$ cat src/rtl/fpu_sequencer_if.sv
// fpu_sequencer_if: start/operand handshake, core operand/result buses and completion status of the FPU sequencer.
interface fpu_sequencer_if;
    logic        fpu_en_pulse;
    logic [3:0]  fpu_ctrl;
    logic [31:0] fpu_rs1;
    logic [31:0] fpu_rs2;
    logic [31:0] op_a;
    logic [31:0] op_b;
    logic [31:0] fadd_y;
    logic [31:0] fmul_y;
    logic [31:0] fdiv_y;
    logic [31:0] fsqrt_y;
    logic [31:0] fcvtws_y;
    logic [31:0] fcvtsw_y;
    logic [31:0] fpu_result;
    logic        fpu_valid;
    logic        busy;
    logic        err;
    modport master (
        output fpu_en_pulse, fpu_ctrl, fpu_rs1, fpu_rs2,
        output fadd_y, fmul_y, fdiv_y, fsqrt_y, fcvtws_y, fcvtsw_y,
        input  op_a, op_b, fpu_result, fpu_valid, busy, err
    );
    modport slave (
        input  fpu_en_pulse, fpu_ctrl, fpu_rs1, fpu_rs2,
        input  fadd_y, fmul_y, fdiv_y, fsqrt_y, fcvtws_y, fcvtsw_y,
        output op_a, op_b, fpu_result, fpu_valid, busy, err
    );
endinterface

$ cat src/rtl/fpu_sequencer.sv
// fpu_sequencer: multi-cycle FPU controller; sequences fixed-latency external cores and evaluates sign-injection/compare ops locally.
module fpu_sequencer #(
    parameter int unsigned FADD_LAT  = 2,
    parameter int unsigned FMUL_LAT  = 2,
    parameter int unsigned FDIV_LAT  = 10,
    parameter int unsigned FSQRT_LAT = 8,
    parameter int unsigned FCVT_LAT  = 2
) (
    input logic        clk,
    input logic        rst,
    fpu_sequencer_if.slave f
);
    typedef enum logic [1:0] {IDLE, RUN, DONE} state_t;
    state_t      state, state_nx;
    logic [3:0]  op;
    logic [4:0]  cnt;
    logic [4:0]  lat_m1;
    logic        start;
    logic [31:0] opb_nx;
    logic [31:0] res_sel;
    logic        a_nan, b_nan, any_nan, both_zero, eq, lt;
    logic [31:0] a, b;

    assign start = f.fpu_en_pulse && state != RUN;

    always_ff @(posedge clk)
        if (rst) state <= IDLE;
        else     state <= state_nx;

    always_comb begin
        state_nx = state;
        case (state)
            IDLE:    state_nx = start ? RUN : IDLE;
            RUN:     state_nx = cnt == 5'd0 ? DONE : RUN;
            DONE:    state_nx = start ? RUN : IDLE;
            default: state_nx = IDLE;
        endcase
    end

    always_comb begin
        f.busy      = state == RUN;
        f.fpu_valid = state == DONE;
    end

    always_comb begin
        lat_m1 = f.fpu_ctrl <= 4'd1 ? 5'(FADD_LAT - 1) :
                 f.fpu_ctrl == 4'd2 ? 5'(FMUL_LAT - 1) :
                 f.fpu_ctrl == 4'd3 ? 5'(FDIV_LAT - 1) :
                 f.fpu_ctrl == 4'd4 ? 5'(FSQRT_LAT - 1) :
                 f.fpu_ctrl <= 4'd6 ? 5'(FCVT_LAT - 1) : 5'd0;
        opb_nx = f.fpu_ctrl == 4'd1 ? {~f.fpu_rs2[31], f.fpu_rs2[30:0]} :
                 (f.fpu_ctrl >= 4'd4 && f.fpu_ctrl <= 4'd6) ? 32'd0 : f.fpu_rs2;
    end

    // Sign-magnitude compare: -0 == +0, negative pairs reverse the magnitude order, NaN is unordered.
    always_comb begin
        a         = f.op_a;
        b         = f.op_b;
        a_nan     = a[30:23] == 8'hFF && a[22:0] != 23'd0;
        b_nan     = b[30:23] == 8'hFF && b[22:0] != 23'd0;
        any_nan   = a_nan || b_nan;
        both_zero = (a[30:0] | b[30:0]) == 31'd0;
        eq        = !any_nan && (a == b || both_zero);
        lt        = !any_nan && !both_zero &&
                    (a[31] != b[31] ? a[31] : a[31] ? a[30:0] > b[30:0] : a[30:0] < b[30:0]);
        res_sel   = 32'd0;
        case (op)
            4'd0, 4'd1: res_sel = f.fadd_y;
            4'd2:       res_sel = f.fmul_y;
            4'd3:       res_sel = f.fdiv_y;
            4'd4:       res_sel = f.fsqrt_y;
            4'd5:       res_sel = f.fcvtws_y;
            4'd6:       res_sel = f.fcvtsw_y;
            4'd7:       res_sel = {b[31], a[30:0]};
            4'd8:       res_sel = {~b[31], a[30:0]};
            4'd9:       res_sel = {a[31] ^ b[31], a[30:0]};
            4'd10:      res_sel = {31'd0, eq};
            4'd11:      res_sel = {31'd0, lt};
            4'd12:      res_sel = {31'd0, lt || eq};
            default:    res_sel = 32'd0;
        endcase
    end

    // Core outputs are only captured on the counter-zero cycle of RUN.
    always_ff @(posedge clk) begin
        if (rst) begin
            op           <= 4'd0;
            cnt          <= 5'd0;
            f.op_a       <= 32'd0;
            f.op_b       <= 32'd0;
            f.fpu_result <= 32'd0;
            f.err        <= 1'b0;
        end else begin
            f.err <= f.fpu_en_pulse && (state == RUN || f.fpu_ctrl >= 4'd13);
            if (start) begin
                op     <= f.fpu_ctrl;
                f.op_a <= f.fpu_rs1;
                f.op_b <= opb_nx;
                cnt    <= lat_m1;
            end else if (state == RUN) begin
                if (cnt != 5'd0) cnt <= cnt - 5'd1;
                else             f.fpu_result <= res_sel;
            end
        end
    end
endmodule
$ cat src/flat_wrapper.sv
// flat-port wrapper written by rule: the top's interface ports become plain ports
module fpu_sequencer_flat 
#(
    parameter int unsigned FADD_LAT  = 2,
    parameter int unsigned FMUL_LAT  = 2,
    parameter int unsigned FDIV_LAT  = 10,
    parameter int unsigned FSQRT_LAT = 8,
    parameter int unsigned FCVT_LAT  = 2
)
  (clk, rst, f_fpu_en_pulse, f_fpu_ctrl, f_fpu_rs1, f_fpu_rs2, f_fadd_y, f_fmul_y, f_fdiv_y, f_fsqrt_y, f_fcvtws_y, f_fcvtsw_y, f_op_a, f_op_b, f_fpu_result, f_fpu_valid, f_busy, f_err);
  fpu_sequencer_if f_i ();
  input logic clk;
  input logic rst;
  input wire logic [$bits(f_i.fpu_en_pulse)-1:0] f_fpu_en_pulse;
  input wire logic [$bits(f_i.fpu_ctrl)-1:0] f_fpu_ctrl;
  input wire logic [$bits(f_i.fpu_rs1)-1:0] f_fpu_rs1;
  input wire logic [$bits(f_i.fpu_rs2)-1:0] f_fpu_rs2;
  input wire logic [$bits(f_i.fadd_y)-1:0] f_fadd_y;
  input wire logic [$bits(f_i.fmul_y)-1:0] f_fmul_y;
  input wire logic [$bits(f_i.fdiv_y)-1:0] f_fdiv_y;
  input wire logic [$bits(f_i.fsqrt_y)-1:0] f_fsqrt_y;
  input wire logic [$bits(f_i.fcvtws_y)-1:0] f_fcvtws_y;
  input wire logic [$bits(f_i.fcvtsw_y)-1:0] f_fcvtsw_y;
  output wire logic [$bits(f_i.op_a)-1:0] f_op_a;
  output wire logic [$bits(f_i.op_b)-1:0] f_op_b;
  output wire logic [$bits(f_i.fpu_result)-1:0] f_fpu_result;
  output wire logic [$bits(f_i.fpu_valid)-1:0] f_fpu_valid;
  output wire logic [$bits(f_i.busy)-1:0] f_busy;
  output wire logic [$bits(f_i.err)-1:0] f_err;
  assign f_i.fpu_en_pulse = f_fpu_en_pulse;
  assign f_i.fpu_ctrl = f_fpu_ctrl;
  assign f_i.fpu_rs1 = f_fpu_rs1;
  assign f_i.fpu_rs2 = f_fpu_rs2;
  assign f_i.fadd_y = f_fadd_y;
  assign f_i.fmul_y = f_fmul_y;
  assign f_i.fdiv_y = f_fdiv_y;
  assign f_i.fsqrt_y = f_fsqrt_y;
  assign f_i.fcvtws_y = f_fcvtws_y;
  assign f_i.fcvtsw_y = f_fcvtsw_y;
  assign f_op_a = f_i.op_a;
  assign f_op_b = f_i.op_b;
  assign f_fpu_result = f_i.fpu_result;
  assign f_fpu_valid = f_i.fpu_valid;
  assign f_busy = f_i.busy;
  assign f_err = f_i.err;
  fpu_sequencer #(.FADD_LAT(FADD_LAT), .FMUL_LAT(FMUL_LAT), .FDIV_LAT(FDIV_LAT), .FSQRT_LAT(FSQRT_LAT), .FCVT_LAT(FCVT_LAT)) u_core (.clk(clk), .rst(rst), .f(f_i));
endmodule
$ cat config.mk
export PLATFORM = ihp-sg13g2
export DESIGN_NAME = fpu_sequencer_flat
export DESIGN_NICKNAME = d
export VERILOG_FILES = /design/src/rtl/fpu_sequencer_if.sv /design/src/rtl/fpu_sequencer.sv /design/src/flat_wrapper.sv
export SDC_FILE = /design/constraint.sdc
export NUM_CORES = 1
export LEC_CHECK = 0
export BUFFER_PORTS_ARGS = -buffer_cell sg13g2_buf_4
export CORE_ASPECT_RATIO = 1.2
export CORE_MARGIN = 25
export CORE_UTILIZATION = 49
export CTS_CLUSTER_DIAMETER = 50
export DETAILED_ROUTE_END_ITERATION = 16
export PLACE_DENSITY = 0.83
export SYNTH_ARGS = -nofsm -noshare
export SYNTH_HDL_FRONTEND = slang
export SYNTH_SLANG_ARGS = --single-unit
$ cat constraint.sdc
create_clock -name clk -period 1.6 [get_ports clk]
set_input_delay 0.16 -clock clk [delete_from_list [all_inputs] [get_ports clk]]
set_output_delay 0.16 -clock clk [all_outputs]
set_load 0.01 [all_outputs]
$ cat ihp-sg13g2_excerpts/config.mk
# Excerpt of ihp-sg13g2/config.mk
# A value set with ?= is a default, which the design's own settings replace.
export DONT_USE_CELLS += \
sg13g2_lgcp_1 \
sg13g2_sighold \
sg13g2_slgcp_1 \
sg13g2_dfrbp_2
export MIN_ROUTING_LAYER    ?= Metal2
export MAX_ROUTING_LAYER    ?= Metal5
$ cat ihp-sg13g2_excerpts/tech.lef
# Excerpt of ihp-sg13g2/lef/sg13g2_tech.lef
LAYER Metal2
  TYPE ROUTING ;
  DIRECTION VERTICAL ;
  PITCH 0.48 ;
  WIDTH 0.20 ;
END Metal2
LAYER Metal3
  TYPE ROUTING ;
  DIRECTION HORIZONTAL ;
  PITCH 0.42 ;
  WIDTH 0.20 ;
END Metal3
LAYER Metal4
  TYPE ROUTING ;
  DIRECTION VERTICAL ;
  PITCH 0.48 ;
  WIDTH 0.20 ;
END Metal4
LAYER Metal5
  TYPE ROUTING ;
  DIRECTION HORIZONTAL ;
  PITCH 0.42 ;
  WIDTH 0.20 ;
END Metal5
# Excerpt of ihp-sg13g2/lef/sg13g2_stdcell.lef
SITE CoreSite
  CLASS CORE ;
  SIZE 0.48 BY 3.78 ;
END CoreSite
$ cat ihp-sg13g2_excerpts/setRC.tcl
# Excerpt of ihp-sg13g2/setRC.tcl
# kohm/um and pF/um, for estimates until the routed wires are extracted.
set_layer_rc -layer Metal2 -resistance 2.53519E-03 -capacitance 1.69121E-04
set_layer_rc -layer Metal3 -resistance 1.54329E-03 -capacitance 1.82832E-04
set_layer_rc -layer Metal4 -resistance 6.31424E-04 -capacitance 1.66454E-04
set_layer_rc -layer Metal5 -resistance 6.84051E-04 -capacitance 8.57431E-05
set_wire_rc -signal -resistance 2.07259E-03 -capacitance 1.73072E-04
set_wire_rc -clock -resistance 2.48603E-03 -capacitance 1.44812E-04
$ cat ihp-sg13g2_excerpts/cells.lib
/* An excerpt, not the whole library; the values are those that the flow read. Cells: for some kinds
   of gate, the type with the most total area after synthesis of run 1. It also covers part of the
   worst setup path after synthesis of run 1. Some of that path's arcs have their delay table, in
   full. The other tables are samples, cut to their first index points. Other cells, attributes and
   tables are omitted. */
/* ihp-sg13g2/lib/sg13g2_stdcell_typ_1p20V_25C.lib */
library (sg13g2_stdcell_typ_1p20V_25C) {
  delay_model : table_lookup;
  capacitive_load_unit (1,pf);
  leakage_power_unit : "1pW";
  time_unit : "1ns";
  voltage_unit : "1V";
  input_threshold_pct_fall : 50;
  input_threshold_pct_rise : 50;
  nom_temperature : 25;
  nom_voltage : 1.2;
  output_threshold_pct_fall : 50;
  output_threshold_pct_rise : 50;
  slew_lower_threshold_pct_fall : 20;
  slew_lower_threshold_pct_rise : 20;
  slew_upper_threshold_pct_fall : 80;
  slew_upper_threshold_pct_rise : 80;
  operating_conditions (sg13g2_stdcell_typ_1p20V_25C) {
    process : 1;
    temperature : 25;
    voltage : 1.2;
  }
  lu_table_template (TIMING_DELAY_7x7ds1) {
    variable_1 : input_net_transition;
    variable_2 : total_output_net_capacitance;
  }
  power_lut_template (passive_POWER_7x1ds1) {
    variable_1 : input_transition_time;
  }
  cell (sg13g2_a21oi_1) {
    area : 9.072;
    pin (Y) {
      direction : "output";
      function : "!((A1*A2)+B1)";
      max_capacitance : 0.3;
      timing () {
        related_pin : "A2";
        timing_sense : negative_unate;
        timing_type : combinational;
        cell_fall (TIMING_DELAY_7x7ds1) {
          index_1 ("0.0186, 0.0966, 0.174, 0.3294, 0.6408, 1.263, 2.5074");
          index_2 ("0.001, 0.0234, 0.039, 0.0648, 0.108, 0.18, 0.3");
          values ( \
            "0.0437264, 0.138243, 0.202253, 0.307777, 0.484323, 0.777835, 1.26719", \
            "0.0725252, 0.175583, 0.240124, 0.345771, 0.522307, 0.816419, 1.30523", \
            "0.0914559, 0.207923, 0.275062, 0.381905, 0.558629, 0.85247, 1.34211", \
            "0.117786, 0.261257, 0.336195, 0.449849, 0.629933, 0.924408, 1.41415", \
            "0.153592, 0.344823, 0.436272, 0.566693, 0.762833, 1.06775, 1.55973", \
            "0.200996, 0.46861, 0.587389, 0.752247, 0.983912, 1.32493, 1.84301", \
            "0.265774, 0.637842, 0.805929, 1.027, 1.32473, 1.73945, 2.33171" \
          );
        }
      }
    }
    pin (A1) {
      direction : "input";
      capacitance : 0.00301392;
    }
    pin (A2) {
      direction : "input";
      capacitance : 0.00304949;
    }
    pin (B1) {
      direction : "input";
      capacitance : 0.00287829;
    }
  }
  cell (sg13g2_a22oi_1) {
    area : 10.8486;
    cell_leakage_power : 138.865;
    pin (Y) {
      direction : "output";
      function : "!((A1*A2)+(B1*B2))";
      max_capacitance : 0.3;
    }
    pin (A1) {
      direction : "input";
      capacitance : 0.00310361;
    }
    pin (A2) {
      direction : "input";
      capacitance : 0.00309569;
    }
    pin (B1) {
      direction : "input";
      capacitance : 0.00303787;
    }
    pin (B2) {
      direction : "input";
      capacitance : 0.00301539;
    }
  }
  cell (sg13g2_and4_1) {
    area : 14.5152;
    cell_leakage_power : 151.909;
    pin (X) {
      direction : "output";
      function : "(A*B*C*D)";
      max_capacitance : 0.3;
    }
    pin (A) {
      direction : "input";
      capacitance : 0.00236977;
    }
    pin (B) {
      direction : "input";
      capacitance : 0.00249579;
    }
    pin (C) {
      direction : "input";
      capacitance : 0.00249119;
    }
    pin (D) {
      direction : "input";
      capacitance : 0.00249915;
    }
  }
  cell (sg13g2_buf_1) {
    area : 7.2576;
    cell_leakage_power : 110.317;
    pin (X) {
      direction : "output";
      function : "A";
      max_capacitance : 0.3;
    }
    pin (A) {
      direction : "input";
      capacitance : 0.00226339;
    }
  }
  cell (sg13g2_dfrbpq_1) {
    area : 48.9888;
    cell_leakage_power : 510.516;
    pin (Q) {
      direction : "output";
      function : "IQ";
      max_capacitance : 0.3;
    }
    pin (CLK) {
      direction : "input";
      capacitance : 0.00276968;
      internal_power () {
        rise_power (passive_POWER_7x1ds1) {
          index_1 ("0.0186, 0.0966");
          values ( \
            "0.0110468, 0.0106605" \
          );
        }
      }
    }
    pin (D) {
      direction : "input";
      capacitance : 0.00141962;
    }
    pin (RESET_B) {
      direction : "input";
      capacitance : 0.00508666;
    }
    ff (IQ,IQN) {
      clear : "RESET_B'";
      clocked_on : "CLK";
      next_state : "D";
    }
  }
  cell (sg13g2_nand2_1) {
    area : 7.2576;
    cell_leakage_power : 81.2456;
    pin (Y) {
      direction : "output";
      function : "!(A*B)";
      max_capacitance : 0.3;
    }
    pin (A) {
      direction : "input";
      capacitance : 0.00288593;
    }
    pin (B) {
      direction : "input";
      capacitance : 0.00297812;
    }
  }
  cell (sg13g2_nor4_2) {
    area : 21.7728;
    pin (Y) {
      direction : "output";
      function : "!(A+B+C+D)";
      max_capacitance : 0.6;
      timing () {
        related_pin : "C";
        timing_sense : negative_unate;
        timing_type : combinational;
        cell_rise (TIMING_DELAY_7x7ds1) {
          index_1 ("0.0186, 0.0966, 0.174, 0.3294, 0.6408, 1.263, 2.5074");
          index_2 ("0.001, 0.0468, 0.078, 0.1296, 0.216, 0.36, 0.6");
          values ( \
            "0.0914896, 0.366506, 0.550948, 0.855455, 1.36546, 2.2153, 3.6316", \
            "0.115165, 0.392629, 0.577629, 0.883228, 1.39341, 2.24354, 3.6603", \
            "0.13108, 0.416917, 0.602156, 0.908036, 1.41844, 2.26848, 3.6865", \
            "0.153907, 0.466131, 0.653109, 0.959166, 1.47017, 2.32141, 3.73868", \
            "0.184139, 0.555214, 0.753106, 1.06475, 1.57717, 2.42881, 3.84633", \
            "0.230443, 0.693614, 0.92144, 1.25852, 1.78741, 2.64101, 4.05772", \
            "0.308915, 0.898428, 1.17894, 1.57503, 2.16212, 3.05847, 4.48963" \
          );
        }
      }
    }
    pin (A) {
      direction : "input";
      capacitance : 0.00575888;
    }
    pin (B) {
      direction : "input";
      capacitance : 0.00571716;
    }
    pin (C) {
      direction : "input";
      capacitance : 0.00567206;
    }
    pin (D) {
      direction : "input";
      capacitance : 0.00553397;
    }
  }
  cell (sg13g2_or4_1) {
    area : 14.5152;
    pin (X) {
      direction : "output";
      function : "(A+B+C+D)";
      max_capacitance : 0.3;
      timing () {
        related_pin : "A";
        timing_sense : positive_unate;
        timing_type : combinational;
        cell_fall (TIMING_DELAY_7x7ds1) {
          index_1 ("0.0186, 0.0966, 0.174, 0.3294, 0.6408, 1.263, 2.5074");
          index_2 ("0.001, 0.0234, 0.039, 0.0648, 0.108, 0.18, 0.3");
          values ( \
            "0.186325, 0.273292, 0.314355, 0.376627, 0.47518, 0.635858, 0.90263", \
            "0.21251, 0.299456, 0.341238, 0.403, 0.501472, 0.662333, 0.928837", \
            "0.231399, 0.318971, 0.360401, 0.422785, 0.520952, 0.681753, 0.948369", \
            "0.259576, 0.349301, 0.391453, 0.454151, 0.552887, 0.713769, 0.980452", \
            "0.297874, 0.392412, 0.436033, 0.500334, 0.599201, 0.760749, 1.0277", \
            "0.342544, 0.448359, 0.494647, 0.560988, 0.661532, 0.823234, 1.09098", \
            "0.390952, 0.517973, 0.570618, 0.642783, 0.748923, 0.912335, 1.18113" \
          );
        }
      }
    }
    pin (A) {
      direction : "input";
      capacitance : 0.00258785;
    }
    pin (B) {
      direction : "input";
      capacitance : 0.00249715;
    }
    pin (C) {
      direction : "input";
      capacitance : 0.00246439;
    }
    pin (D) {
      direction : "input";
      capacitance : 0.00238229;
    }
  }
}
* Word-level counts from Yosys, hierarchy flattened *
Index checks and enable logic that the tools add are counted.

word-level totals
  register bits after elaboration = 108
  input bits = 263
  output and inout port bits = 99
  logic and storage cells = 86

operators by class
  $add $sub $neg = 1
  $lt $le $gt $ge = 6
  equality and inequality tests = 23
  muxes and demuxes = 16
  bitwise gates (word level) = 6
  reductions and logical operators = 27

operators by type and width
  cell                 count
  $pmux 32 s12         1
  $mux 32              2
  $reduce_bool 23->1   2
  $mux 5               7
  $eq 32x32->1         1
  $gt 31x31->1         1
  $logic_not 31->1     1
  $lt 31x31->1         1
  $or 31x31->31        1
  $eq 4x3->1 const B   5
  $eq 4x4->1 const B   5
  $eq 4x2->1 const B   4
  $eq 8x8->1 const B   2
  $eq 4x1->1 const B   2
  $logic_and 1x1->1    8
  $logic_not 5->1      1
  $reduce_bool 5->1    1
  $sub 5x1->5 const B  1
  $ge 4x3->1 const B   1
  $ge 4x4->1 const B   1
  $le 4x1->1 const B   1
  $le 4x3->1 const B   1
  $logic_not 4->1      1
  $logic_or 1x1->1     4
  15 further kinds     24

* Depth between registers and ports, before layout *
Gate-level depths: netlist of run 1.

  depth after elaboration = 8
  gate-level depth with buffers = 10

* Least setup slack after synthesis of run 1 *
No wires, ideal clock.

  path type = register to register
  from = register, netlist name u_core.f.op_a[29]
  to = register, netlist name u_core.f.fpu_result[0]
  setup time = 125 ps
  arrival = 1371 ps
  slack = 104 ps
  stages on the path, launching flop included = 10
  buffers on the path = 1
  clock period less this slack = 1496 ps
  path through = dfrbpq_1 > buf_16 > xor2_1 > nor4_2 > nand4_1 > or4_1 > nor3_2 > nor4_1 > a221oi_1 > a21oi_1

between the ends
  cells in the longest elaborated chain, start to end = 8

RTL lines
  element                                               RTL line             source
  branches (longest 7 deep; another with $lt 31x31->1)  n/a
  $pmux 32 s12 *                                        fpu_sequencer.sv:67  case (op)

Every way passes the cells marked *.
A chain may end at the register's enable or synchronous reset.

* Final worst setup path of run 1 *
  from = register, netlist name u_core.f.op_a[20]
  to = register, netlist name u_core.f.fpu_result[0]

between the ends
  cells in the longest elaborated chain, start to end = 8

RTL lines
  element                                               RTL line
  branches (longest 7 deep; another with $lt 31x31->1)  n/a
  $pmux 32 s12 *                                        fpu_sequencer.sv:67

Marks and branches as above.

* Use of the excerpt's cells after synthesis of run 1 *
cells by type
  library cell                   count  total area (µm²)
  dfrbpq_1                       108    5290.8
  a22oi_1                        129    1399.5
  nand2_1                        116    841.9
  a21oi_1                        87     789.3
  buf_1                          75     544.3
  and4_1                         32     464.5
  nor4_2                         3      65.3
  or4_1                          2      29.0
  types not in the excerpt (24)  304    3011.9
  total                          856    12436.5

* Cell delays on the worst setup path before layout of run 1 *
No wires, ideal clock.

launch
  path type = register to register
  launch clock arrival = 0.0000 ns

arc by arc
  library cell  arc       edge in and out  slew at the input (ns)  load (pF)  arc delay (ns)  output arrival (ns)
  dfrbpq_1      CLK to Q  rise to fall     0.0000                  0.0268     0.2076          0.2076
  buf_16        A to X    fall to fall     0.0887                  0.0245     0.1007          0.3082
  xor2_1        B to X    fall to fall     0.0230                  0.0056     0.0954          0.4036
  nor4_2        C to Y    fall to rise     0.0543                  0.0031     0.1151          0.5187
  nand4_1       D to Y    rise to fall     0.0936                  0.0145     0.2171          0.7358
  or4_1         A to X    fall to fall     0.1947                  0.0058     0.2541          0.9899
  nor3_2        A to Y    fall to rise     0.0519                  0.0059     0.1025          1.0924
  nor4_1        D to Y    rise to fall     0.0829                  0.0030     0.0526          1.1450
  a221oi_1      A2 to Y   fall to rise     0.0460                  0.0031     0.1480          1.2930
  a21oi_1       A2 to Y   rise to fall     0.1114                  0.0014     0.0782          1.3712

at the end point
  arrival = 1.3712 ns
  data required time = 1.4750 ns
  slack = 0.1038 ns

==> impl_metrics.env, run 1 <==
export IMPL_outcome="finished, violations left"
export IMPL_violations="max-fanout violations"
export IMPL_synthesis_area_sq_mm=0.01244
export IMPL_yosys_warnings=1
export IMPL_detail_route_wl_per_cell_um=32.67
export IMPL_post_route_drc_count=0
export IMPL_fin_tns_setup_ns=0
export IMPL_critPathRequiredTime_ns=1.77
export IMPL_synthSimpleGateAreaFrac_pct=23.47
export IMPL_dieArea_sq_mm=0.04389
export IMPL_fin_worst_skew_ns=0.004084
export IMPL_cp_slowest_stage_delay_ns=0.23
export IMPL_postRouteAntennaNets=0
export IMPL_antenna_cells=0
export IMPL_worstMarginPinSlew_ns=0.3551
export IMPL_grt_pass1_vias=8440
export IMPL_fp_dieW_um=195.5
export IMPL_synth_seq_cells=108
export IMPL_fmax_mhz=652.2
export IMPL_min_delay_path_class="input pin to register"
export IMPL_setup_viol=0
export IMPL_ir_drop_mv=11.22
export IMPL_hold_viol=0
export IMPL_end_kind="register"
export IMPL_antenna_found_initial=0
export IMPL_clock_sinks=108
export IMPL_vias=8513
export IMPL_place_congestion=0.6135
export IMPL_vias_per_cell=6.103
export IMPL_syn_avg_cell_area_sq_um=14.53
export IMPL_rows=45
export IMPL_drt_pass1_iter_count=4
export IMPL_synth_compound_area_share_pct=23.03
export IMPL_path_clk_slew_ns=0.03
export IMPL_path_cells="xnor2_1 > and4_1 > nand4_1 > buf_2 > nor4_2 > buf_1 > a21oi_1 > o21ai_1 > a221oi_1 > a21oi_1"
export IMPL_crit_slowest_cell="dfrbpq_1"
export IMPL_synth_comb_area_leader="simple AND/OR/NAND/NOR gates"
export IMPL_path_class="register to register"
export IMPL_cts_tree="done"
export IMPL_grt_pass1_wl_um=65780
export IMPL_finalCritPeriodShare_pct=95.82
export IMPL_dp_slack_ns=0.07658
export IMPL_crit_arrival_ns=1.70
export IMPL_p_total_mw=7.995
export IMPL_ios=362
export IMPL_ys_seq_area_share_pct=42.54
export IMPL_wl_um=45580
export IMPL_port_buffers=361
export IMPL_grt_max_degree=17
export IMPL_path_common_cell="a21oi_1"
export IMPL_grt_use_total_pct=13.49
export IMPL_synth_cell_types=32
export IMPL_drv_fanout=1
export IMPL_p_per_area_mw_per_mm2=407.4
export IMPL_dieHeight_um=224.6
export IMPL_synth_cells=856
export IMPL_period_needed_ns=1.533
export IMPL_start_util_pct=50.46
export IMPL_area_growth_pct=57.74
export IMPL_setup_ws_ns=0.06683
export IMPL_cts_buffers=17
export IMPL_cts_root_buffer="buf_8"
export IMPL_synth_xor_area_share_pct=3.385
export IMPL_nWellTaps=0
export IMPL_drive_gt1_share_pct=29.82
export IMPL_power_leakage_nw=471.2
export IMPL_slew_headroom_pct=85.84
export IMPL_synth_mux_area_share_pct=0.1459
export IMPL_drtIter0Drc=676
export IMPL_post_place_cells=1369
export IMPL_slew_viol_final=0
export IMPL_max_cap_viol_count=0
export IMPL_cp_start_kind="register"
export IMPL_h_tree_depth=4
export IMPL_dpl_hpwl_um=39100
export IMPL_core_sq_mm=0.02466
export IMPL_grt_overflow=0
export IMPL_crit_fanout=4
export IMPL_hold_slack_ns=0.03229
export IMPL_final_cells=1395
export IMPL_clock_path_buffers=2
export IMPL_clk_latency_ns=0.30
export IMPL_nets=1656
[sequential cells by signal, indices dropped and copies added (netlist names)]
register	flops
u_core.f.op_a	32
u_core.f.fpu_result	32
u_core.f.op_b	32
u_core.f.err	1
u_core.cnt	5
u_core.op	4
u_core.state	2
[area by class of cell]
class	instances	area, sq um
Timing Repair Buffer	497	6378
Multi-Input combinational cell	634	6242
Sequential cell	108	5303
Fill cell	1121	5033
Tie cell	108	783.8
Clock buffer	17	749.3
Inverter	27	147.0
Clock inverter	4	21.77
[cells in the mapped netlist (all sizes together)]
cell type | instances | share of area, %
nand4 | 12 | 1.1
buf | 86 | 6.2
tiehi | 1 | 0.058
or2 | 1 | 0.073
a22oi | 129 | 11
xnor2 | 11 | 1.3
nor4 | 24 | 2.4
and4 | 32 | 3.7
o21ai | 50 | 3.6
a221oi | 10 | 1.2
xor2 | 18 | 2.1
nand3 | 6 | 0.44
nand2b | 27 | 2.0
inv | 27 | 1.2
nor3 | 21 | 1.6
nand2 | 116 | 6.8
and2 | 3 | 0.22
dfrbpq | 108 | 43
mux2 | 1 | 0.15
nor2b | 21 | 1.6
a21oi | 87 | 6.3
or3 | 2 | 0.20
a21o | 6 | 0.61
nor2 | 55 | 3.2
or4 | 2 | 0.23
[worst max-delay path, delay by kind of cell (launching register included)]
kind	cells	cell delay, ns
AOI/OAI and AO/OA	4	0.30
and+or+nand+nor	3	0.53
DFF	1	0.23
buffers and inverters	2	0.24
xor gates and xnor gates	1	0.11
[metrics by stage]
| step | util [%] | instance area, sq um |
|---|---|---|
| floorplan | - | 13220 |
| global route | 79.59 | 19620 |
| CTS | 79.32 | 19560 |
| finish | 79.59 | 19620 |
| detailed placement | 76.13 | 18770 |
| global placement | 76.13 | 18770 |
[power breakdown]
part | internal, mW | total (mW) | switching (mW)
clock | 1.50 | 2.31 | 0.806
combinational | 0.869 | 1.62 | 0.749
sequential | 3.93 | 4.07 | 0.142
total | 6.30 | 8.00 | 1.70
[kinds of logic (layout without fill, tap and decap cells)]
logic type,Yosys count,in the layout
compound gates,282,282
xor+xnor,29,29
buf+inv,113,545
flops,108,108
mux,1,1
other cells,1,108
simple gates,322,322
[path summary, 6_finish.rpt]
check        slack (ns)                endpoint         startpoint  cells past startpoint
max                0.07  u_core.f.fpu_result[0]  u_core.f.op_a[20]                     10
max reg2reg        0.07  u_core.f.fpu_result[0]  u_core.f.op_a[20]                     10
min reg2reg        0.31           u_core.cnt[2]      u_core.cnt[2]                      2
min                0.03        u_core.f.op_a[8]       f_fpu_rs1[8]                      3
[per-layer routing]
metal	up-vias	global-route usage (%)	part of all wire [%]	wire length (um)
Metal5	-	0	0.024	11
Metal4	4	0.8524	7.1	3232
Metal3	464	20.46	43	19560
Metal2	3898	34.23	50	22780
Metal1	4147	-	-	-
[cell usage in the layout, fill, tap and decap left out, types with 19 or more instances in the layout]
| cell | count |
|---|---|
| tiehi | 108 |
| nor4_1 | 20 |
| o21ai_1 | 50 |
| a21oi_1 | 87 |
| dfrbpq_1 | 101 |
| and4_1 | 32 |
| nor2_1 | 55 |
| nand2_1 | 116 |
| nor3_1 | 19 |
| nand2b_1 | 27 |
| buf_4 | 366 |
| a22oi_1 | 129 |
| inv_1 | 31 |
| buf_1 | 112 |
| nor2b_1 | 19 |
[repair_timing]
item                                    CTS  global route
hold endpoints to repair                  3             0
setup buffers                             0             4
resized for setup                         0             9
hold buffers                              1             0
endpoints found under the setup margin    0             1
(Power assumes the default switching activity.)
==> inputs of run 2 (changes only) <==
--- a/config.mk
+++ b/config.mk
@@ -5,13 +5,14 @@
 export SDC_FILE = /design/constraint.sdc
 export NUM_CORES = 1
 export LEC_CHECK = 0
+export ABC_AREA = 1
 export BUFFER_PORTS_ARGS = -buffer_cell sg13g2_buf_4
 export CORE_ASPECT_RATIO = 1.2
 export CORE_MARGIN = 25
 export CORE_UTILIZATION = 49
 export CTS_CLUSTER_DIAMETER = 50
 export DETAILED_ROUTE_END_ITERATION = 16
-export PLACE_DENSITY = 0.83
+export PLACE_DENSITY = 0.82
 export SYNTH_ARGS = -nofsm -noshare
 export SYNTH_HDL_FRONTEND = slang
 export SYNTH_SLANG_ARGS = --single-unit
==> run 2 against run 1 <==
  * The flow still finishes with violations (max-fanout violations)
  * Fmax up 2.8%
  * Via count increased by 1.7%
  * Final cell count up 4.8%
  * Non-clock buffer count fell by 11
  * Sequential power rose by 3%
  * First-iteration DRC count is 7.7% higher
  * Combinational power up 15%
  * Wire length rose by 3.5%
  * Clock power about the same
  * Clock skew up 0.0087 ns
  * Setup slack better by 0.041 ns
==> impl_metrics.env, run 2 <==
export IMPL_detail_route_wl_per_cell_um=32.27
export IMPL_cts_tree="done"
export IMPL_p_sw_mw=1.913
export IMPL_grt_pass1_vias=8493
export IMPL_fin_worst_skew_ns=0.01276
export IMPL_postRouteAntennaNets=0
export IMPL_area_growth_pct=58.29
export IMPL_fmax_mhz=670.3
export IMPL_ys_top_cells_by_area="dfrbpq_1, a21oi_1, o21ai_1"
export IMPL_slew_headroom_pct=87.65
export IMPL_synth_cell_types=33
export IMPL_grt_use_total_pct=13.95
export IMPL_finalCritPeriodShare_pct=93.25
export IMPL_crit_fanout=8
export IMPL_synthTopCellsByCount="a21oi_1, dfrbpq_1, o21ai_1"
export IMPL_vias_per_cell=5.924
export IMPL_max_cap_viol_count=0
export IMPL_violations="max-fanout violations"
export IMPL_reg_top3="u_core.f.fpu_result: 32 flops, u_core.f.op_a: 32 flops, u_core.f.op_b: 32 flops"
export IMPL_intPower_mw=6.432
export IMPL_slew_viol_final=0
export IMPL_antenna_found_initial=0
export IMPL_dieArea_sq_mm=0.04409
export IMPL_wl_um=47180
export IMPL_critPathRequiredTime_ns=1.78
export IMPL_synth_top_area_cell="dfrbpq_1"
export IMPL_place_congestion=0.6534
export IMPL_period_needed_ns=1.492
export IMPL_setup_viol=0
export IMPL_hold_buffers=0
export IMPL_ios=362
export IMPL_worstMarginPinSlew_ns=0.3098
export IMPL_rsz0062_at_grt="yes"
export IMPL_clock_path_buffers=2
export IMPL_nWellTaps=0
export IMPL_hold_viol=0
export IMPL_combPwrFrac_pct=22.3
export IMPL_cp_start_kind="register"
export IMPL_h_tree_depth=4
export IMPL_dieHeight_um=225.1
export IMPL_syn_avg_cell_area_sq_um=13.75
export IMPL_grtUsagemetal4_pct=0.8563
export IMPL_min_delay_path_class="input pin to register"
export IMPL_crit_arrival_ns=1.68
export IMPL_post_route_drc_count=0
export IMPL_grt_max_degree=17
export IMPL_post_route_util_pct=80.08
export IMPL_synth_top_cell_area_share_pct=42.28
export IMPL_p_per_area_mw_per_mm2=421.2
export IMPL_antenna_cells=0
export IMPL_path_class="register to register"
export IMPL_cts_root_buffer="buf_8"
export IMPL_ir_drop_mv=19.12
export IMPL_seqPwrFrac_pct=50.2
export IMPL_vias=8661
export IMPL_nets=1723
export IMPL_core_sq_mm=0.02474
export IMPL_r2r_cells=10
export IMPL_clkPwrFrac_pct=27.4
export IMPL_dpl_hpwl_um=40700
export IMPL_hold_path_depth=3
export IMPL_final_common_cell="buf_4"
export IMPL_grt_pass1_wl_um=67620
export IMPL_clock_sinks=108
export IMPL_drtIter0Drc=728
export IMPL_rows=45
export IMPL_grt_busiest_layer="Metal2"
export IMPL_cts_buffers=17
export IMPL_fp_dieW_um=195.9
export IMPL_synth_cells=910
export IMPL_power_leakage_nw=463.8
export IMPL_yosys_warnings=1
export IMPL_switching_share_pct=22.92
export IMPL_synth_seq_cells=108
export IMPL_p_total_mw=8.345
export IMPL_drv_fanout=1
export IMPL_port_buffers=361
export IMPL_synth_most_common_cell="a21oi_1"
export IMPL_layout_common_cells="buf_4, a21oi_1, tiehi"
export IMPL_clk_latency_ns=0.30
export IMPL_use_metal3_pct=23.20
export IMPL_synthesis_area_sq_mm=0.01252
export IMPL_drt_pass1_iter_count=5
export IMPL_grt_overflow=0
export IMPL_path_clk_slew_ns=0.03
export IMPL_start_util_pct=50.59
export IMPL_outcome="finished, violations left"
export IMPL_end_kind="register"
export IMPL_num_fill_cells=1138
export IMPL_drive_gt1_share_pct=30.16
export IMPL_synth_flop_cell="dfrbpq_1"
export IMPL_ys_seq_area_share_pct=42.28
export IMPL_metal2_usage_pct=32.81
run 2: cell types whose count changed in the layout (fill, tap and decap cells not counted), sizes merged, moves of 19 or more:
cell    change
nor2       +43
nand4      +19
a221oi     +25
nand2      -24
a21oi      +25
nor2b      +22
inv        +51
and4       -32
a22oi      -80
o21ai      +52
run 2: critical path, stage by stage (launching register included):
cell      delay, ns
dfrbpq_1       0.19
nor2_1         0.08
nand2b_1       0.12
nor2_1         0.11
nand2b_1       0.10
nor2_2         0.16
inv_4          0.08
buf_2          0.13
a221oi_1       0.10
nand4_1        0.18
nor2b_1        0.12
run 2: power groups by stage:
stage	sequential (mW)	clock (mW)	combinational (mW)
after floorplan	4.18	0	0.818
after global placement	4.20	0	1.79
after global routing	4.22	2.42	2.02
final	4.19	2.29	1.87
after CTS	4.18	2.32	1.83
after detailed placement	4.21	0	1.82
run 2: final timing paths:
kind / endpoint / slack (ns) / start
worst max-delay path: u_core.f.fpu_result[18] / 0.11 / u_core.cnt[1]
worst min-delay path: u_core.f.op_a[24] / 0.03 / f_fpu_rs1[24]
worst max register to register: u_core.f.fpu_result[18] / 0.11 / u_core.cnt[1]
worst min register to register: u_core.cnt[4] / 0.29 / u_core.cnt[4]
run 2: layout make-up:
class	instances	area [sq um]	area share (%)
flip-flops and latches	108	5314	26.82
inverters	78	444.5	2.244
clock buffers	17	749.3	3.782
tie cells	108	783.8	3.956
clock inverters	4	21.77	0.1099
multi-input cells	661	6252	31.56
repair buffers	486	6245	31.52
run 2: repair_timing:
item                       4_1_cts  5_1_grt
setup endpoints to repair        1        8
pin swaps                        0        4
gates resized for setup          1       22
setup buffers                    0        0
run 2: kinds of logic (layout without fill, tap and decap cells):
family	Yosys count	after routing	synth area share [%]
AO/OA/AOI/OAI	301	301	24.13
AND/OR/NAND/NOR	343	343	23.52
flip-flops	108	108	42.28
buffers and inverters	140	585	8.047
XOR/XNOR	17	17	1.972
other	1	108	0.05800
run 2: stage by stage:
stage	worst slack [ns]	cells	TNS [ns]	hold slack, ns	cell area, sq um
after floorplan	0.2280	1017	0	0.2595	13290
after global placement	0.05027	1441	0	0.2804	18970
after detailed placement	0.01810	1441	0	0.2803	18970
after CTS	0.07540	1462	0	0.007729	19750
after global routing	-0.03457	1462	-0.03457	0.005815	19810
final	0.1080	1462	0	0.02746	19810
run 2: layer usage:
layer   routed length [um]  vias up  share of wire [%]
Metal2               21820     3998                 46
Metal4                2723        8                5.8
Metal3               22560      366                 48
Metal5                  86        -               0.18
Metal1                   -     4289                  -
==> inputs of run 3 (changes only) <==
--- a/config.mk
+++ b/config.mk
@@ -13,6 +13,8 @@
 export CTS_CLUSTER_DIAMETER = 50
 export DETAILED_ROUTE_END_ITERATION = 16
 export PLACE_DENSITY = 0.82
+export RECOVER_POWER = 50
+export SLEW_MARGIN = 10
 export SYNTH_ARGS = -nofsm -noshare
 export SYNTH_HDL_FRONTEND = slang
 export SYNTH_SLANG_ARGS = --single-unit
==> run 3 against run 2 <==
  * The run still ends with max-fanout violations unresolved
  * Combinational power shrank 3%
  * Design area shrank 1.4%
  * First-iteration DRC count decreased by 1.6%
  * Critical path type unchanged
  * Largest cell class unchanged
==> impl_metrics.env, run 3 (synthesis results as in run 2) <==
export IMPL_outcome="finished, violations left"
export IMPL_violations="max-fanout violations"
export IMPL_nets=1723
export IMPL_grt_max_degree=17
export IMPL_path_class="register to register"
export IMPL_grt_pass1_vias=8493
export IMPL_max_cap_viol_count=0
export IMPL_setup_viol=0
export IMPL_drv_fanout=1
export IMPL_fmax_mhz=669.5
export IMPL_num_fill_cells=1165
export IMPL_cp_slowest_stage_delay_ns=0.24
export IMPL_dieArea_sq_mm=0.04409
export IMPL_vias=8610
export IMPL_rsz0062_at_grt="yes"
export IMPL_dieHeight_um=225.1
export IMPL_drtIter0Drc=716
export IMPL_grt_overflow=0
export IMPL_crit_slowest_cell="nor4_1"
export IMPL_clk_latency_ns=0.30
export IMPL_clock_sinks=108
export IMPL_slew_headroom_pct=87.48
export IMPL_min_delay_path_class="input pin to register"
export IMPL_drive_gt1_share_pct=27.63
export IMPL_power_leakage_nw=470.3
export IMPL_cts_root_buffer="buf_8"
export IMPL_vias_per_cell=5.889
export IMPL_reg_top3="u_core.f.fpu_result: 32 flops, u_core.f.op_a: 32 flops, u_core.f.op_b: 32 flops"
export IMPL_ir_drop_mv=19.03
export IMPL_ios=362
export IMPL_hold_viol=0
export IMPL_h_tree_depth=4
export IMPL_cp_start_kind="register"
export IMPL_worstMarginPinSlew_ns=0.3139
export IMPL_place_congestion=0.6534
export IMPL_antenna_found_initial=0
export IMPL_grt_pass1_wl_um=67620
export IMPL_wl_um=47140
export IMPL_final_common_cell="buf_4"
export IMPL_cts_tree="done"
export IMPL_critPathRequiredTime_ns=1.77
export IMPL_path_clk_slew_ns=0.03
export IMPL_fin_worst_skew_ns=0.01014
export IMPL_crit_arrival_ns=1.67
export IMPL_layout_common_cells="buf_4, buf_1, a21oi_1"
export IMPL_end_kind="register"
export IMPL_postRouteAntennaNets=0
export IMPL_period_needed_ns=1.494
export IMPL_slew_viol_final=0
export IMPL_finalCritPeriodShare_pct=93.35
export IMPL_cts_setup_buffers=0
export IMPL_start_util_pct=50.59
export IMPL_hold_path_depth=3
export IMPL_hold_buffers=0
export IMPL_crit_fanout=5
export IMPL_drt_pass1_iter_count=5
export IMPL_grt_use_total_pct=13.95
export IMPL_cts_buffers=17
export IMPL_area_growth_pct=56.15
export IMPL_p_per_area_mw_per_mm2=424.1
export IMPL_post_route_drc_count=0
export IMPL_dpl_hpwl_um=40700
export IMPL_finalInstanceArea_sq_mm=0.01954
export IMPL_p_total_mw=8.288
export IMPL_fp_dieW_um=195.9
export IMPL_post_dp_cell_area_sq_mm=0.01897
export IMPL_detail_route_wl_per_cell_um=32.24
export IMPL_r2r_cells=11
export IMPL_clock_path_buffers=2
export IMPL_core_sq_mm=0.02474
export IMPL_antenna_cells=0
export IMPL_nWellTaps=0
export IMPL_port_buffers=361
export IMPL_rows=45
export IMPL_path_cells="nor4_1 > nand4_1 > inv_1 > nand3_1 > a22oi_1 > nand2_1 > a21oi_1 > nand2_1 > a21oi_1 > nor2_2 > nor2b_2"
[run 3: cell count changes in the layout (fill, tap and decap cells not counted)]
cell and change:
buf_4 -37, buf_1 +37
[run 3: layer usage]
metal / up-vias / part of all wire, % / global-route usage, % / wire length, um
Metal2: 3967 / 46 / 32.81 / 21660
Metal5: - / 0.087 / 0 / 41
Metal1: 4284 / - / - / -
Metal4: 11 / 6.1 / 0.8563 / 2895
Metal3: 348 / 48 / 23.20 / 22540
[run 3: cell type report]
type / instances / area, sq um / share of cell area (%)
Clock buffer: 17 / 749.3 / 3.834
Clock inverter: 4 / 21.77 / 0.1114
Inverter: 78 / 444.5 / 2.275
Multi-Input combinational cell: 661 / 6252 / 31.99
Sequential cell: 108 / 5314 / 27.19
Tie cell: 108 / 783.8 / 4.011
Timing Repair Buffer: 486 / 5977 / 30.58
[run 3: metrics by stage]
stage	instances	worst slack [ns]	hold slack (ns)	util [%]	TNS (ns)
final	1462	0.1063	0.02812	79.00	0
after CTS	1462	0.07540	0.007729	79.82	0
after global placement	1441	0.05027	0.2804	76.66	0
after floorplan	1017	0.2280	0.2595	-	0
after detailed placement	1441	0.01810	0.2803	76.66	0
after global routing	1462	-0.03457	0.005815	79.00	-0.03457
[run 3: power breakdown]
| part | switching (mW) | total [mW] | internal [mW] |
|---|---|---|---|
| clock | 0.785 | 2.29 | 1.50 |
| combinational | 0.927 | 1.81 | 0.885 |
| sequential | 0.197 | 4.19 | 3.99 |
| total | 1.91 | 8.29 | 6.38 |
[run 3: timing repair]
item,CTS,global route
pin swaps,0,4
gates resized for setup,1,22
endpoints found under the setup margin,1,8
[run 3: worst max-delay path, delay by kind of cell, from the launching register on]
| family | cells | cell delay [ns] |
|---|---|---|
| and+or+nand+nor | 7 | 0.74 |
| AOI/OAI and AO/OA | 3 | 0.34 |
| DFF | 1 | 0.23 |
| buffers and inverters | 1 | 0.08 |
[run 3: path summary, 6_finish.rpt]
path	start	end	slack (ns)
worst max-delay path	u_core.f.op_a[9]	u_core.f.fpu_result[0]	0.11
worst min-delay path	f_fpu_rs1[24]	u_core.f.op_a[24]	0.03
worst max register to register	u_core.f.op_a[9]	u_core.f.fpu_result[0]	0.11
worst min register to register	u_core.cnt[4]	u_core.cnt[4]	0.29
